--- config.mk ---
export PLATFORM = ihp-sg13g2
export DESIGN_NAME = if_fetch_stage
export DESIGN_NICKNAME = d
export VERILOG_FILES = /design/src/rtl/if_fetch_stage.sv
export SDC_FILE = /design/constraint.sdc
export NUM_CORES = 1
export LEC_CHECK = 0
export BUFFER_PORTS_ARGS = -buffer_cell sg13g2_buf_2
export CAP_MARGIN = 5
export CORE_ASPECT_RATIO = 0.75
export CORE_MARGIN = 30
export CORE_UTILIZATION = 45
export CTS_CLUSTER_DIAMETER = 150
export DETAILED_ROUTE_END_ITERATION = 10
export GPL_TIMING_DRIVEN = 0
export HOLD_SLACK_MARGIN = 0.12
export PLACE_DENSITY_LB_ADDON = 0.12
export SLEW_MARGIN = 25
export SYNTH_ARGS = -nofsm -noshare
export SYNTH_HDL_FRONTEND = slang
export SYNTH_SLANG_ARGS = --single-unit
--- constraint.sdc ---
create_clock -name clk -period 6.4 [get_ports clk]
set_input_delay 1.28 -clock clk [delete_from_list [all_inputs] [get_ports clk]]
set_output_delay 1.28 -clock clk [all_outputs]
set_load 0.02 [all_outputs]
--- src/rtl/if_fetch_stage.sv ---
// Instruction-fetch stage: PC register, single-outstanding imem request, stall hold buffer and IF/ID register.
// Optional feature macro: FETCH_PERF_CNT_EN adds perf_fetched/perf_killed counters.
module if_fetch_stage #(
    parameter logic [31:0] RESET_PC  = 32'h0000_0000,
    parameter logic [31:0] NOP_INSTR = 32'h0000_0013
) (
    input  logic        clk,
    input  logic        rst,
    input  logic        stall,
    input  logic        flush,
    input  logic [31:0] next_pc,
    output logic [31:0] pc,
    output logic [31:0] pc4,
    output logic        imem_req,
    output logic [31:0] imem_addr,
    input  logic        imem_rvalid,
    input  logic [31:0] imem_rdata,
    output logic        ifid_valid,
    output logic [31:0] ifid_pc,
    output logic [31:0] ifid_pc4,
    output logic [31:0] ifid_instr,
    output logic        fetch_busy,
`ifdef FETCH_PERF_CNT_EN
    output logic [31:0] perf_fetched,
    output logic [31:0] perf_killed,
`endif
    output logic [1:0]  state_dbg
);

    // Handshake: a request is accepted on the same edge imem_req is high; imem_rvalid
    // returns in order, at least one cycle later, and only one request is ever outstanding.
    typedef enum logic [1:0] {
        S_REQ  = 2'd0,
        S_WAIT = 2'd1,
        S_DROP = 2'd2,
        S_HOLD = 2'd3
    } state_t;

    state_t      state, state_next;
    logic [31:0] hold_data;
    logic        pc_load;
    logic        deliver;
    logic        use_hold;
    logic        ifid_kill;
    logic        hold_load;
    logic        resp_kill;
    logic [31:0] deliver_instr;

    assign pc4        = pc + 32'd4;
    assign imem_req   = (state == S_REQ);
    assign imem_addr  = pc;
    assign fetch_busy = (state == S_WAIT) || (state == S_DROP);
    assign state_dbg  = state;
    assign deliver_instr = use_hold ? hold_data : imem_rdata;

    always_ff @(posedge clk or posedge rst) begin
        if (rst) state <= S_REQ;
        else     state <= state_next;
    end

    always_comb begin
        state_next = state;
        pc_load    = 1'b0;
        deliver    = 1'b0;
        use_hold   = 1'b0;
        ifid_kill  = 1'b0;
        hold_load  = 1'b0;
        resp_kill  = 1'b0;
        case (state)
            S_REQ: begin
                // The request still goes out on a flush, so its response must be dropped.
                if (flush) begin
                    pc_load    = 1'b1;
                    ifid_kill  = 1'b1;
                    state_next = S_DROP;
                end else begin
                    state_next = S_WAIT;
                end
            end
            S_WAIT: begin
                if (flush) begin
                    pc_load   = 1'b1;
                    ifid_kill = 1'b1;
                    if (imem_rvalid) begin
                        resp_kill  = 1'b1;
                        state_next = S_REQ;
                    end else begin
                        state_next = S_DROP;
                    end
                end else if (imem_rvalid && stall) begin
                    hold_load  = 1'b1;
                    state_next = S_HOLD;
                end else if (imem_rvalid) begin
                    deliver    = 1'b1;
                    pc_load    = 1'b1;
                    state_next = S_REQ;
                end
            end
            S_DROP: begin
                if (flush) pc_load = 1'b1;
                if (imem_rvalid) begin
                    resp_kill  = 1'b1;
                    state_next = S_REQ;
                end
            end
            S_HOLD: begin
                if (flush) begin
                    pc_load    = 1'b1;
                    ifid_kill  = 1'b1;
                    resp_kill  = 1'b1;
                    state_next = S_REQ;
                end else if (!stall) begin
                    deliver    = 1'b1;
                    use_hold   = 1'b1;
                    pc_load    = 1'b1;
                    state_next = S_REQ;
                end
            end
            default: state_next = S_REQ;
        endcase
    end

    always_ff @(posedge clk or posedge rst) begin
        if (rst) begin
            pc        <= RESET_PC;
            hold_data <= 32'd0;
        end else begin
            if (pc_load)   pc        <= next_pc;
            if (hold_load) hold_data <= imem_rdata;
        end
    end

    // Non-delivering cycles: stall freezes IF/ID, otherwise a bubble is inserted.
    always_ff @(posedge clk or posedge rst) begin
        if (rst) begin
            ifid_valid <= 1'b0;
            ifid_pc    <= 32'd0;
            ifid_pc4   <= 32'd0;
            ifid_instr <= NOP_INSTR;
        end else if (deliver) begin
            ifid_valid <= 1'b1;
            ifid_pc    <= pc;
            ifid_pc4   <= pc4;
            ifid_instr <= deliver_instr;
        end else if (ifid_kill || !stall) begin
            ifid_valid <= 1'b0;
        end
    end

`ifdef FETCH_PERF_CNT_EN
    always_ff @(posedge clk or posedge rst) begin
        if (rst) begin
            perf_fetched <= 32'd0;
            perf_killed  <= 32'd0;
        end else begin
            if (deliver)   perf_fetched <= perf_fetched + 32'd1;
            if (resp_kill) perf_killed  <= perf_killed + 32'd1;
        end
    end
`endif

endmodule
--- ihp-sg13g2_excerpts/config.mk ---
# From ihp-sg13g2/config.mk (excerpt)
# A value set with ?= is a default, which the design's own settings replace.
export DONT_USE_CELLS += \
sg13g2_lgcp_1 \
sg13g2_sighold \
sg13g2_slgcp_1 \
sg13g2_dfrbp_2
export IO_PLACER_V ?= Metal2
export IO_PLACER_H ?= Metal3
export MIN_ROUTING_LAYER    ?= Metal2
export MAX_ROUTING_LAYER    ?= Metal5
--- ihp-sg13g2_excerpts/tech.lef ---
# From ihp-sg13g2/lef/sg13g2_tech.lef (excerpt)
LAYER Metal1
  TYPE ROUTING ;
  DIRECTION HORIZONTAL ;
  PITCH 0.42 ;
  WIDTH 0.16 ;
END Metal1
LAYER Metal2
  TYPE ROUTING ;
  DIRECTION VERTICAL ;
  PITCH 0.48 ;
  WIDTH 0.20 ;
END Metal2
LAYER Metal3
  TYPE ROUTING ;
  DIRECTION HORIZONTAL ;
  PITCH 0.42 ;
  WIDTH 0.20 ;
END Metal3
LAYER Metal4
  TYPE ROUTING ;
  DIRECTION VERTICAL ;
  PITCH 0.48 ;
  WIDTH 0.20 ;
END Metal4
LAYER Metal5
  TYPE ROUTING ;
  DIRECTION HORIZONTAL ;
  PITCH 0.42 ;
  WIDTH 0.20 ;
END Metal5
# From ihp-sg13g2/lef/sg13g2_stdcell.lef (excerpt)
SITE CoreSite
  CLASS CORE ;
  SIZE 0.48 BY 3.78 ;
END CoreSite
--- ihp-sg13g2_excerpts/setRC.tcl ---
# From ihp-sg13g2/setRC.tcl (excerpt)
# kohm/um and pF/um, for estimates until the routed wires are extracted.
set_layer_rc -layer Metal2 -resistance 2.53519E-03 -capacitance 1.69121E-04
set_layer_rc -layer Metal3 -resistance 1.54329E-03 -capacitance 1.82832E-04
set_layer_rc -layer Metal4 -resistance 6.31424E-04 -capacitance 1.66454E-04
set_layer_rc -layer Metal5 -resistance 6.84051E-04 -capacitance 8.57431E-05
set_wire_rc -signal -resistance 2.07259E-03 -capacitance 1.73072E-04
set_wire_rc -clock -resistance 2.48603E-03 -capacitance 1.44812E-04
--- ihp-sg13g2_excerpts/cells.lib ---
/* Parts of the Liberty data used for synthesis and timing (excerpt, values as in the source).
   Cells: for some kinds of gate, the type with the most instances after synthesis of run 1. It also
   covers part of the worst setup path after layout of run 1. Delay tables are given for some arcs
   of that path, cut to the rows and columns near its slews and loads. The other tables are samples,
   cut to their first index points. Other cells, attributes and tables are omitted. */
/* ihp-sg13g2/lib/sg13g2_stdcell_typ_1p20V_25C.lib */
library (sg13g2_stdcell_typ_1p20V_25C) {
  delay_model : table_lookup;
  capacitive_load_unit (1,pf);
  leakage_power_unit : "1pW";
  time_unit : "1ns";
  voltage_unit : "1V";
  input_threshold_pct_fall : 50;
  input_threshold_pct_rise : 50;
  nom_temperature : 25;
  nom_voltage : 1.2;
  output_threshold_pct_fall : 50;
  output_threshold_pct_rise : 50;
  slew_lower_threshold_pct_fall : 20;
  slew_lower_threshold_pct_rise : 20;
  slew_upper_threshold_pct_fall : 80;
  slew_upper_threshold_pct_rise : 80;
  operating_conditions (sg13g2_stdcell_typ_1p20V_25C) {
    process : 1;
    temperature : 25;
    voltage : 1.2;
  }
  lu_table_template (TIMING_DELAY_7x7ds1) {
    variable_1 : input_net_transition;
    variable_2 : total_output_net_capacitance;
  }
  power_lut_template (passive_POWER_7x1ds1) {
    variable_1 : input_transition_time;
  }
  cell (sg13g2_and4_1) {
    area : 14.5152;
    pin (X) {
      direction : "output";
      function : "(A*B*C*D)";
      timing () {
        related_pin : "C";
        timing_sense : positive_unate;
        timing_type : combinational;
        cell_rise (TIMING_DELAY_7x7ds1) {
          index_1 ("0.0186, 0.0966, 0.174");
          index_2 ("0.001, 0.0234");
          values ( \
            "0.135677, 0.218892", \
            "0.163985, 0.247489", \
            "0.185561, 0.270213" \
          );
        }
      }
    }
    pin (A) {
      direction : "input";
      capacitance : 0.00236977;
    }
    pin (B) {
      direction : "input";
      capacitance : 0.00249579;
    }
    pin (C) {
      direction : "input";
      capacitance : 0.00249119;
    }
    pin (D) {
      direction : "input";
      capacitance : 0.00249915;
    }
  }
  cell (sg13g2_buf_1) {
    area : 7.2576;
    cell_leakage_power : 110.317;
    pin (X) {
      direction : "output";
      function : "A";
    }
    pin (A) {
      direction : "input";
      capacitance : 0.00226339;
    }
  }
  cell (sg13g2_buf_8) {
    area : 23.5872;
    pin (X) {
      direction : "output";
      function : "A";
      timing () {
        related_pin : "A";
        timing_sense : positive_unate;
        timing_type : combinational;
        cell_fall (TIMING_DELAY_7x7ds1) {
          index_1 ("0.0186, 0.0966, 0.174");
          index_2 ("0.001, 0.1872");
          values ( \
            "0.0630408, 0.128584", \
            "0.100198, 0.166951", \
            "0.124937, 0.193854" \
          );
        }
      }
    }
    pin (A) {
      direction : "input";
      capacitance : 0.00856578;
    }
  }
  cell (sg13g2_dfrbpq_1) {
    area : 48.9888;
    cell_leakage_power : 510.516;
    pin (Q) {
      direction : "output";
      function : "IQ";
      timing () {
        related_pin : "CLK";
        timing_sense : non_unate;
        timing_type : rising_edge;
        cell_rise (TIMING_DELAY_7x7ds1) {
          index_1 ("0.0186, 0.0966");
          index_2 ("0.001, 0.0234, 0.039");
          values ( \
            "0.156312, 0.221556, 0.264872", \
            "0.193883, 0.259702, 0.303134" \
          );
        }
      }
    }
    pin (CLK) {
      direction : "input";
      capacitance : 0.00276968;
      internal_power () {
        rise_power (passive_POWER_7x1ds1) {
          index_1 ("0.0186, 0.0966");
          values ( \
            "0.0110468, 0.0106605" \
          );
        }
      }
    }
    pin (D) {
      direction : "input";
      capacitance : 0.00141962;
    }
    pin (RESET_B) {
      direction : "input";
      capacitance : 0.00508666;
    }
    ff (IQ,IQN) {
      clear : "RESET_B'";
      clocked_on : "CLK";
      next_state : "D";
    }
  }
  cell (sg13g2_mux2_1) {
    area : 18.144;
    cell_leakage_power : 246.339;
    pin (X) {
      direction : "output";
      function : "(!S*A0)+(S*A1)";
    }
    pin (A0) {
      direction : "input";
      capacitance : 0.00278055;
    }
    pin (A1) {
      direction : "input";
      capacitance : 0.00288461;
    }
    pin (S) {
      direction : "input";
      capacitance : 0.00505031;
    }
  }
  cell (sg13g2_nand3_1) {
    area : 9.072;
    pin (Y) {
      direction : "output";
      function : "!(A*B*C)";
      timing () {
        related_pin : "B";
        timing_sense : negative_unate;
        timing_type : combinational;
        cell_fall (TIMING_DELAY_7x7ds1) {
          index_1 ("0.0186, 0.0966, 0.174");
          index_2 ("0.001, 0.0234");
          values ( \
            "0.0533148, 0.188643", \
            "0.0793009, 0.223065", \
            "0.0964369, 0.254611" \
          );
        }
      }
    }
    pin (A) {
      direction : "input";
      capacitance : 0.00287977;
    }
    pin (B) {
      direction : "input";
      capacitance : 0.00300949;
    }
    pin (C) {
      direction : "input";
      capacitance : 0.00297917;
    }
  }
  cell (sg13g2_nor2_1) {
    area : 7.2576;
    pin (Y) {
      direction : "output";
      function : "!(A+B)";
      timing () {
        related_pin : "A";
        timing_sense : negative_unate;
        timing_type : combinational;
        cell_rise (TIMING_DELAY_7x7ds1) {
          index_1 ("0.0966, 0.174");
          index_2 ("0.001, 0.0234");
          values ( \
            "0.0656106, 0.20404", \
            "0.078468, 0.231196" \
          );
        }
      }
    }
    pin (A) {
      direction : "input";
      capacitance : 0.00304068;
    }
    pin (B) {
      direction : "input";
      capacitance : 0.00291906;
    }
  }
  cell (sg13g2_xnor2_1) {
    area : 14.5152;
    cell_leakage_power : 194.767;
    pin (Y) {
      direction : "output";
      function : "!(A^B)";
    }
    pin (A) {
      direction : "input";
      capacitance : 0.00562179;
    }
    pin (B) {
      direction : "input";
      capacitance : 0.00508831;
    }
  }
}
After elaboration in Yosys (flattened, before gate mapping)
Index checks and enable logic that the tools add are counted.
W data, S select, Z words.
- register bits after elaboration: 163
- input bits: 69
- output and inout port bits: 197
- $add $sub $neg: 1
- equality and inequality tests: 4
- multiplexer cells: 26
- reduce and logical (&&, ||, !) cells: 8
- operator list (kind ; number):
    $add A32 B3 Y32 const B ; 1
    $mux W32 ; 1
    $mux W1 ; 15
    $mux W2 ; 7
    $pmux W2 S4 ; 1
    $eq A2 B2 Y1 const B ; 2
    $ne A3 B3 Y1 const B ; 1
    $pmux W1 S3 ; 1
    $reduce_or A3 Y1 ; 1
    $eq A2 B1 Y1 const B ; 1
    $logic_not A2 Y1 ; 1
    $logic_or A1 B1 Y1 ; 2
    $pmux W1 S2 ; 1
    $reduce_bool A2 Y1 ; 1
    $reduce_or A2 Y1 ; 1
    $logic_and A1 B1 Y1 ; 1
    $logic_not A1 Y1 ; 1

Longest topological paths before layout
Gate-level depths: netlist of run 1.
- depth after elaboration: 6
- gate-level depth with buffers: 9
- depth with buffers taken out: 4

Worst setup path before layout of run 1
Ideal clock, no wire load.
- path kind: register to output
- start: register pc[12], in the netlist imem_addr[12]
- end: output port pc4[27]
- data arrival time: 1131 ps
- slack: 3989 ps
- stages on the path, launching flop included: 9
- buffers on the path: 4
- cell sequence: dfrbpq_1 -> buf_8 -> and4_1 -> buf_8 -> nand4_1 -> buf_4 -> buf_8 -> nor2_1 -> xnor2_1
- longest elaborated chain between the ends: 1
- RTL lines (item ; line ; text):
    start, declared ; 12 ; output logic [31:0] pc,
    start signal, assigned ; 128 ; if (pc_load) pc <= next_pc;
    $add A32 B3 Y32 ; 49 ; assign pc4 = pc + 32'd4;
    end, declared ; 13 ; output logic [31:0] pc4,
Every way passes these cells.

Worst setup path after layout of run 1
- start: register pc[4], in the netlist imem_addr[4]
- end: output port pc4[17]
The elaborated chain is that of the path after synthesis.

Cells and area after synthesis of run 1, for the excerpt's cell types
- instances and area (cell type ; number ; area of all instances (um^2)):
    dfrbpq_1 ; 161 ; 7887.2
    mux2_1 ; 149 ; 2703.5
    buf_1 ; 42 ; 304.8
    xnor2_1 ; 26 ; 377.4
    nand3_1 ; 24 ; 217.7
    nor2_1 ; 20 ; 145.2
    buf_8 ; 18 ; 424.6
    and4_1 ; 8 ; 116.1
    other types (22) ; 208 ; 2081.1
    total ; 656 ; 14257.5

Cell delays on the worst setup path of the routed design of run 1
Extracted parasitics: loads include the wires, and delays are computed at the effective capacitance, not at the whole load.
- path kind: register to output
- clock arrival at the launching flip-flop: 0.3674 ns
- arcs (cell type ; timing arc ; edge in and out ; input wire delay (ns) ; slew at the input (ns) ; fanout ; load capacitance (pF) ; arc delay (ns) ; output arrival (ns)):
    dfrbpq_1 ; CLK -> Q ; rise -> rise ; 0.0000 ; 0.0262 ; 3 ; 0.0215 ; 0.2198 ; 0.5871
    buf_8 ; A -> X ; rise -> rise ; 0.0002 ; 0.0945 ; 6 ; 0.0262 ; 0.1026 ; 0.6900
    and4_1 ; C -> X ; rise -> rise ; 0.0001 ; 0.0293 ; 1 ; 0.0150 ; 0.1914 ; 0.8815
    buf_8 ; A -> X ; rise -> rise ; 0.0003 ; 0.0839 ; 6 ; 0.0443 ; 0.1044 ; 0.9863
    nand3_1 ; B -> Y ; rise -> fall ; 0.0002 ; 0.0366 ; 1 ; 0.0039 ; 0.0772 ; 1.0638
    buf_4 ; A -> X ; fall -> fall ; 0.0000 ; 0.0895 ; 3 ; 0.0342 ; 0.1195 ; 1.1833
    buf_1 ; A -> X ; fall -> fall ; 0.0008 ; 0.0412 ; 8 ; 0.0442 ; 0.1639 ; 1.3480
    buf_8 ; A -> X ; fall -> fall ; 0.0004 ; 0.1412 ; 3 ; 0.0121 ; 0.1185 ; 1.4668
    buf_1 ; A -> X ; fall -> fall ; 0.0000 ; 0.0251 ; 8 ; 0.0396 ; 0.1465 ; 1.6134
    nor2_1 ; A -> Y ; fall -> rise ; 0.0002 ; 0.1274 ; 1 ; 0.0073 ; 0.1110 ; 1.7246
    xnor2_1 ; B -> Y ; rise -> rise ; 0.0001 ; 0.0909 ; 1 ; 0.0065 ; 0.1147 ; 1.8393
    buf_2 ; A -> X ; rise -> rise ; 0.0001 ; 0.0903 ; 1 ; 0.0250 ; 0.1273 ; 1.9667
- data arrival time: 1.9674 ns
- data required time: 5.1200 ns
- slack: 3.1526 ns

==> results.cfg, run 1 <==
[outcome]
status = complete, but fails checks
violations = fanout limit

[placed_design]
placed_cell_area_um2 = 17100
dpl.cell_count = 985
dp_hpwl_um = 31200
portBuffers = 264
place_congestion = 0.603
pre_cts_slack_ns = 3.51

[routing]
routed_wirelength_um = 38300
vias = 6068
drt-initial-drc-count = 210
wl_metal2_um = 19500
drt-vias-per-instance = 5.86
ant_nets = 0
metal4_length_um = 539
drcViolationCount = 0
dr.pass1.iters = 4
wl_per_cell_um = 37.1
wl_metal3_um = 18300

[floorplanning]
initial_core_util_pct = 46.0
ios = 266
die-area_um2 = 56900
tap-cell-count = 0
fp.dieW_um = 266
fp.dieH_um = 214
num_rows = 40
core_um2 = 31000

[sta]
fin_crit_ns = 3.25
drv_fanout = 1
setup_viol = 0
max_slew_margin_pct = 81.1
rsz0062_at_grt = false
min_period_over_period_pct = 50.7
skew_ns = 0.00764
layout_setup_ws_ns = 3.15
setup_tns_ns = 0
timing_hold_violations_final = 0
report.final.slew_viol_count = 0
tightest_slew_ns = 0.473
clock.fmax_mhz = 308

[logic_synthesis]
ys_ff_latch = 161
yosysWarnings = 1
synth-seq-area-share_pct = 55.3
syn_area_per_cell_um2 = 21.7
synth_top_area_share_pct = 55.3
ys_types = 30
synth_commonest_cells = dfrbpq_1, mux2_1, buf_1
synthCells = 656
yosysMostFrequentCell = dfrbpq_1
yosys.area.top_type = dfrbpq_1
synth_nets = 725
synth_area_leaders = dfrbpq_1, mux2_1, buf_8
syn-cell-area_um2 = 14300
synth_ff_type = dfrbpq_1

[power]
intPower_mw = 3.16
p_per_area_nw_per_um2 = 228
p_seq_share_pct = 48.6
p_clk_share_pct = 25.3
p_sw_share_pct = 25.4
p_leak_nw = 923
irDropWorstVdd_v = 0.00227
p_sw_mw = 1.08
combPwrFrac_pct = 26.0

[finish]
fillers = 1587
nets = 1105
syn2layout_area_growth_pct = 30.7
antenna_cells = 0
post-route-util_pct = 60.1
final_cells = 1035
postLayoutCellArea_um2 = 18600
seq_area_um2 = 7890
multi_input_area_um2 = 5160
drive_gt1_share_pct = 35.6

[worst_setup_path]
critical_path.startpoint_type = flip-flop
critPathLaunch = imem_addr[4]
rrSetupSlack_ns = 4.53
setup.worst_path.class = reg2out
rr_startpoint = state_dbg[1]
required_ns = 5.12
end_kind = output pin
critPathMaxFanout = 8
worstRegToRegCells = 10
critical_path_arrival_ns = 1.97
reg2reg_to = imem_addr[12]

[clocking]
insertion_delay_ns = 0.37
ctsHoldBuffers = 0
numCtsBuffers = 49
htree_levels = 5
post_cts.repair.setup_buffers = 0
clock_sinks = 161
cts_resized = 0
clkSlewWorstSetupHoldPaths_ns = 0.03
clockBufferDepth = 3
cts_root_buf = buf_8
cts_tree = done

[worst_hold_path]
hold_path_class = reg2reg
min_to = ifid_pc[31]
hp-start = ifid_pc[31]
hold_depth = 2

[grt]
grt-ovfl-total = 0
grt_usage_pct = 8.75
grt_pass1_wl_um = 54000
grt_pass1_vias = 6702
grt_max_degree = 17
antenna_found_initial = 0

[flow_run]
maxCapViolCount = 0
==> cells in the final DEF, fill, tap and decap left out, drive strengths merged, types with 3 or more instances in the layout <==
cell / n
o21ai: 25
nand2b: 3
and4: 8
dfrbpq: 161
nor3: 7
mux2: 149
nand4: 20
nand2: 25
a21o: 16
inv: 26
xnor2: 26
or4: 14
a21oi: 5
and2: 5
buf: 469
xor2: 4
nor2: 23
nor4: 18
nor2b: 3
nand3: 24
==> critical path: stages, from the launching register on <==
cell	delay, ns
dfrbpq_1	0.22
buf_8	0.10
and4_1	0.19
buf_8	0.10
nand3_1	0.08
buf_4	0.12
buf_1	0.16
buf_8	0.12
buf_1	0.15
nor2_1	0.11
xnor2_1	0.11
buf_2	0.13
==> registers in the layout, summed over array words and instances, names as in the netlist <==
| signal | cells |
|---|---|
| ifid_pc4 | 30 |
| ifid_instr | 32 |
| ifid_pc | 32 |
| state_dbg | 2 |
| imem_addr | 32 |
| ifid_valid | 1 |
| hold_data | 32 |
==> through the flow <==
step	total power, mW	hold slack (ns)
finish	4.24	0.297
floorplan	2.69	0.299
global placement	3.18	0.273
global route	4.41	0.304
CTS	4.28	0.289
detailed placement	3.20	0.283
==> power groups by stage <==
stage / Clock (mW) / Sequential, mW / Combinational (mW)
finish: 1.07 / 2.06 / 1.10
global route: 1.13 / 2.10 / 1.19
CTS: 1.08 / 2.07 / 1.12
detailed placement: 0 / 2.07 / 1.12
global placement: 0 / 2.09 / 1.10
floorplan: 0 / 2.23 / 0.456
==> final cells by class <==
cell class | count | area share (%)
flip-flops and latches | 161 | 42.3
multi-input cells | 379 | 27.7
repair buffers | 329 | 15.4
clock buffers | 49 | 8.07
plain buffers | 91 | 5.77
inverters | 25 | 0.730
clock inverters | 1 | 0.0292
==> cells by family (layout without fill, tap and decap cells) <==
logic type	after synthesis	count (layout)	synth area share, %
compound gates	47	47	3.41
buf+inv	116	495	8.50
xor+xnor	30	30	3.05
simple gates	153	153	10.8
flops	161	161	55.3
mux	149	149	19.0
==> metal layers <==
metal | vias to the layer above | part of all wire, % | GRT usage (%)
Metal5 | - | 0.021 | 0
Metal4 | 2 | 1.4 | 0
Metal3 | 72 | 48 | 15.4
Metal2 | 2827 | 51 | 20.1
Metal1 | 3167 | - | -
==> worst max-delay path by stage <==
stage / to / slack, ns / cells past startpoint
floorplan: hold_data[0] / 2.17 / 1
global placement: imem_addr[8] / 0.93 / 2
detailed placement: ifid_pc[20] / 3.51 / 11
CTS: pc4[17] / 3.12 / 11
global route: pc4[17] / 2.97 / 11
finish: pc4[17] / 3.15 / 11
Power figures use the tool's default switching activity.
==> run 2, diff against run 1 <==
Clock period 6.4 ns to 2.85 ns, I/O delays scaled along.
==> run 2 against run 1 <==
  * The run still ends with fanout limit unresolved
  * Total power increased by 120%
  * Critical path depth unchanged
  * Cell count decreased by 0.19%
==> results.cfg, run 2 (synthesized netlist as in run 1, its figures left out) <==
[outcome]
status = complete, but fails checks
violations = fanout limit

[sta]
hold_slack_ns = 0.287
report.final.slew_viol_count = 0
max_slew_margin_pct = 80.0
tightest_slew_ns = 0.501
setup_viol = 0
timing_hold_violations_final = 0
min_period_over_period_pct = 91.9
fin_crit_ns = 2.62
rsz0062_at_grt = false
skew_ns = 0.00596
drv_fanout = 1
setup_tns_ns = 0
clock.fmax_mhz = 382

[power]
p_per_area_nw_per_um2 = 512
irDropWorstVdd_v = 0.00557
p_leak_nw = 918

[finish]
final_cells = 1033
final_common_cell = buf_2
fillers = 1603
post-route-util_pct = 60.1
postLayoutCellArea_um2 = 18600
antenna_cells = 0
drive_gt1_share_pct = 35.8
syn2layout_area_growth_pct = 30.6
nets = 1103
final_cell_mix = buf_2, dfrbpq_1, mux2_1, buf_1, buf_8

[floorplanning]
fp.dieW_um = 266
tap-cell-count = 0
ios = 266
num_rows = 40
initial_core_util_pct = 46.0
fp.dieH_um = 214
die-area_um2 = 56900
core_um2 = 31000

[grt]
grt-ovfl-total = 0
grt_pass1_wl_um = 54400
grt_max_degree = 17
grt_pass1_vias = 6680
antenna_found_initial = 0
grt_usage_pct = 8.85

[worst_setup_path]
critical_path_arrival_ns = 2.05
required_ns = 2.28
end_kind = output pin
worstRegToRegCells = 10
setup.worst_path.class = reg2out
critPathMaxFanout = 8
critical_path.startpoint_type = flip-flop

[worst_hold_path]
hold_path_class = reg2reg
hold_depth = 2

[routing]
wl_metal2_um = 19300
drt-initial-drc-count = 219
wl_per_cell_um = 37.2
wl_metal3_um = 18400
vias = 6198
drt-vias-per-instance = 6.00
ant_nets = 0
drcViolationCount = 0
routed_wirelength_um = 38400
metal4_length_um = 764
dr.pass1.iters = 4

[clocking]
clockBufferDepth = 3
clock_sinks = 161
cts_tree = done
insertion_delay_ns = 0.37
ctsHoldBuffers = 0
numCtsBuffers = 49
cts_root_buf = buf_8
htree_levels = 5
clkSlewWorstSetupHoldPaths_ns = 0.03

[placed_design]
dp_hpwl_um = 31100
placed_cell_area_um2 = 17100
dpl.cell_count = 983
portBuffers = 264
place_congestion = 0.604

[flow_run]
maxCapViolCount = 0
run 2: changes by cell type in the layout (fill, tap and decap cells not counted), sizes merged:
cell,before,now
buf,469,467
run 2: layout make-up:
type                    instances  area [um2]  share of cell area (%)
clock buffers                  49        1500                    8.08
clock inverters                 1        5.44                  0.0292
plain buffers                  91        1080                    5.78
inverters                      25         138                   0.740
repair buffers                327        2850                    15.3
flip-flops and latches        161        7890                    42.4
multi-input cells             379        5160                    27.7
run 2: stage by stage:
stage	setup slack, ns	total power, mW
6_report	0.232	9.53
2_1_floorplan	0.676	6.01
5_1_grt	0.0563	9.91
3_5_place_dp	0.553	7.18
3_3_place_gp	0.0187	7.13
4_1_cts	0.144	9.60
run 2: what timing repair did:
item	4_1_cts	5_1_grt
setup buffers	0	0
setup endpoints to repair	0	3
resized for setup	0	1
hold endpoints to repair	0	0
run 2: path summary, 6_finish.rpt:
kind                                  to          start  slack [ns]
max                              pc4[26]  imem_addr[10]        0.23
min                           ifid_pc[2]     ifid_pc[2]        0.29
max reg2reg                imem_addr[14]   state_dbg[1]        0.90
min reg2reg                   ifid_pc[2]     ifid_pc[2]        0.29
max in group asynchronous   hold_data[1]            rst        1.47
min in group asynchronous    ifid_pc[31]            rst        0.62
run 2: critical path: stages, from the launching register on:
cell and delay, ns:
dfrbpq_1 0.21, buf_2 0.10, buf_2 0.14, and4_1 0.19, nand4_1 0.14, buf_4 0.11
buf_1 0.16, buf_8 0.12, buf_1 0.17, nor2_1 0.11, xnor2_1 0.11, buf_2 0.12
run 2: power by group:
part	switching (mW)	internal [mW]	total, mW
Combinational	1.35	1.14	2.49
Clock	0.745	1.66	2.41
Sequential	0.333	4.30	4.63
Total	2.42	7.10	9.53
run 2: per-layer routing:
| metal | up-vias | share of wire (%) | global-route usage [%] |
|---|---|---|---|
| Metal2 | 2914 | 50 | 20.4 |
| Metal4 | 0 | 2.0 | 0.0537 |
| Metal3 | 121 | 48 | 15.4 |
| Metal1 | 3163 | - | - |
| Metal5 | - | 0 | 0 |
==> run 3, diff against run 2 <==
Settings changed: RECOVER_POWER from default to 25, SLEW_MARGIN 25 to default.
==> run 3 against run 2 <==
  * The flow still finishes with violations (fanout limit)
  * Combinational power barely moved
  * Largest cell class unchanged
  * Clock-buffer cell count is the same
  * Clock power is essentially flat
  * Total power barely moved
  * Non-clock buffer count did not move
  * Critical endpoint unchanged
  * Die area is the same
  * Maximum frequency did not move
  * Worst hold slack is the same
  * Register-to-register slack about the same
  * Clock skew stayed put
==> results.cfg, run 3 (synthesized netlist as in run 1, its figures left out) <==
[placed_design]
place_congestion = 0.604
portBuffers = 264
dp_hpwl_um = 31100

[flow_run]
maxCapViolCount = 0

[finish]
antenna_cells = 0
syn2layout_area_growth_pct = 30.6
post-route-util_pct = 60.1
final_common_cell = buf_2
final_cell_mix = buf_2, dfrbpq_1, mux2_1, buf_1, buf_8
fillers = 1603
nets = 1103
drive_gt1_share_pct = 35.7

[grt]
grt-ovfl-total = 0
grt_pass1_vias = 6680
grt_pass1_wl_um = 54400
antenna_found_initial = 0
grt_max_degree = 17
grt_usage_pct = 8.85

[sta]
drv_fanout = 1
timing_hold_violations_final = 0
tightest_slew_ns = 0.501
setup_tns_ns = 0
skew_ns = 0.00596
clock.fmax_mhz = 382
min_period_over_period_pct = 91.9
report.final.slew_viol_count = 0
fin_crit_ns = 2.62
rsz0062_at_grt = false
setup_viol = 0
max_slew_margin_pct = 80.0

[clocking]
cts_root_buf = buf_8
clkSlewWorstSetupHoldPaths_ns = 0.03
htree_levels = 5
cts_resized = 0
insertion_delay_ns = 0.37
cts_tree = done
numCtsBuffers = 49
clockBufferDepth = 3
ctsHoldBuffers = 0
clock_sinks = 161
post_cts.repair.setup_buffers = 0

[power]
p_sw_mw = 2.42
p_clk_share_pct = 25.3
p_seq_share_pct = 48.6
irDropWorstVdd_v = 0.00557
p_leak_nw = 918
intPower_mw = 7.10
combPwrFrac_pct = 26.1
p_per_area_nw_per_um2 = 512
p_sw_share_pct = 25.4

[worst_setup_path]
crit_family = buffers and inverters
required_ns = 2.28
critical_path.startpoint_type = flip-flop
critPathMaxFanout = 8
crit_chain = buf_2, buf_2, and4_1, nand4_1, buf_4, buf_1, buf_8, buf_1, nor2_1, xnor2_1, buf_2
critPathMostFrequentCell = buf_2
end_kind = output pin
worst-path-buf-inv = 7
critical_path_arrival_ns = 2.05
setup.worst_path.class = reg2out
crit_path_max_incr_delay_ns = 0.21
critPathSlowestCell = dfrbpq_1

[routing]
drt-vias-per-instance = 6.00
wl_per_cell_um = 37.2
drcViolationCount = 0
ant_nets = 0
dr.pass1.iters = 4
vias = 6198
drt-initial-drc-count = 219
routed_wirelength_um = 38400

[outcome]
status = complete, but fails checks
violations = fanout limit

[floorplanning]
ios = 266
initial_core_util_pct = 46.0
fp.dieH_um = 214
num_rows = 40
tap-cell-count = 0
fp.dieW_um = 266
core_um2 = 31000
die-area_um2 = 56900

[worst_hold_path]
hold_path_class = reg2reg
run 3: cell type report:
type,count,area [um2],share of cell area (%)
Sequential cell,161,7890,42.4
Multi-Input combinational cell,379,5160,27.7
Timing Repair Buffer,327,2850,15.3
Clock buffer,49,1500,8.08
Buffer,91,1080,5.78
Inverter,25,136,0.731
Clock inverter,1,5.44,0.0292
run 3: power groups by stage:
| stage | Combinational [mW] | Clock (mW) | Sequential, mW |
|---|---|---|---|
| after floorplan | 1.02 | 0 | 4.99 |
| after global placement | 2.48 | 0 | 4.65 |
| after detailed placement | 2.53 | 0 | 4.65 |
| after CTS | 2.53 | 2.43 | 4.64 |
| after global routing | 2.68 | 2.53 | 4.71 |
| final | 2.49 | 2.41 | 4.63 |
run 3: path summary, 6_finish.rpt:
check / from / end / slack (ns) / depth (start not counted)
hold / removal: ifid_pc[2] / ifid_pc[2] / 0.29 / 2
setup / recovery: imem_addr[10] / pc4[26] / 0.23 / 11
setup reg to reg: state_dbg[1] / imem_addr[14] / 0.90 / 10
max in group asynchronous: rst / hold_data[1] / 1.42 / 6
min in group asynchronous: rst / ifid_pc[31] / 0.67 / 3
hold reg to reg: ifid_pc[2] / ifid_pc[2] / 0.29 / 2
run 3: tightest hold or removal path, cell delays in order (launching register included):
cell      delay (ns)
dfrbpq_1        0.18
nand2_1         0.04
o21ai_1         0.04
run 3: stage by stage:
step	power [mW]	worst slack, ns	hold slack [ns]	instance area (um2)	cells
2_1_floorplan	6.01	0.676	0.299	14300	656
4_1_cts	9.60	0.144	0.286	18600	1033
6_report	9.53	0.232	0.287	18600	1033
3_5_place_dp	7.18	0.553	0.283	17100	983
5_1_grt	9.91	0.0563	0.302	18600	1033
3_3_place_gp	7.13	0.0187	0.272	16700	920
run 3: routing by layer:
metal	up-vias	track usage, %	wire [um]
Metal1	3163	-	-
Metal2	2914	20.4	19300
Metal3	121	15.4	18400
Metal4	0	0.0537	764
Metal5	-	0	0
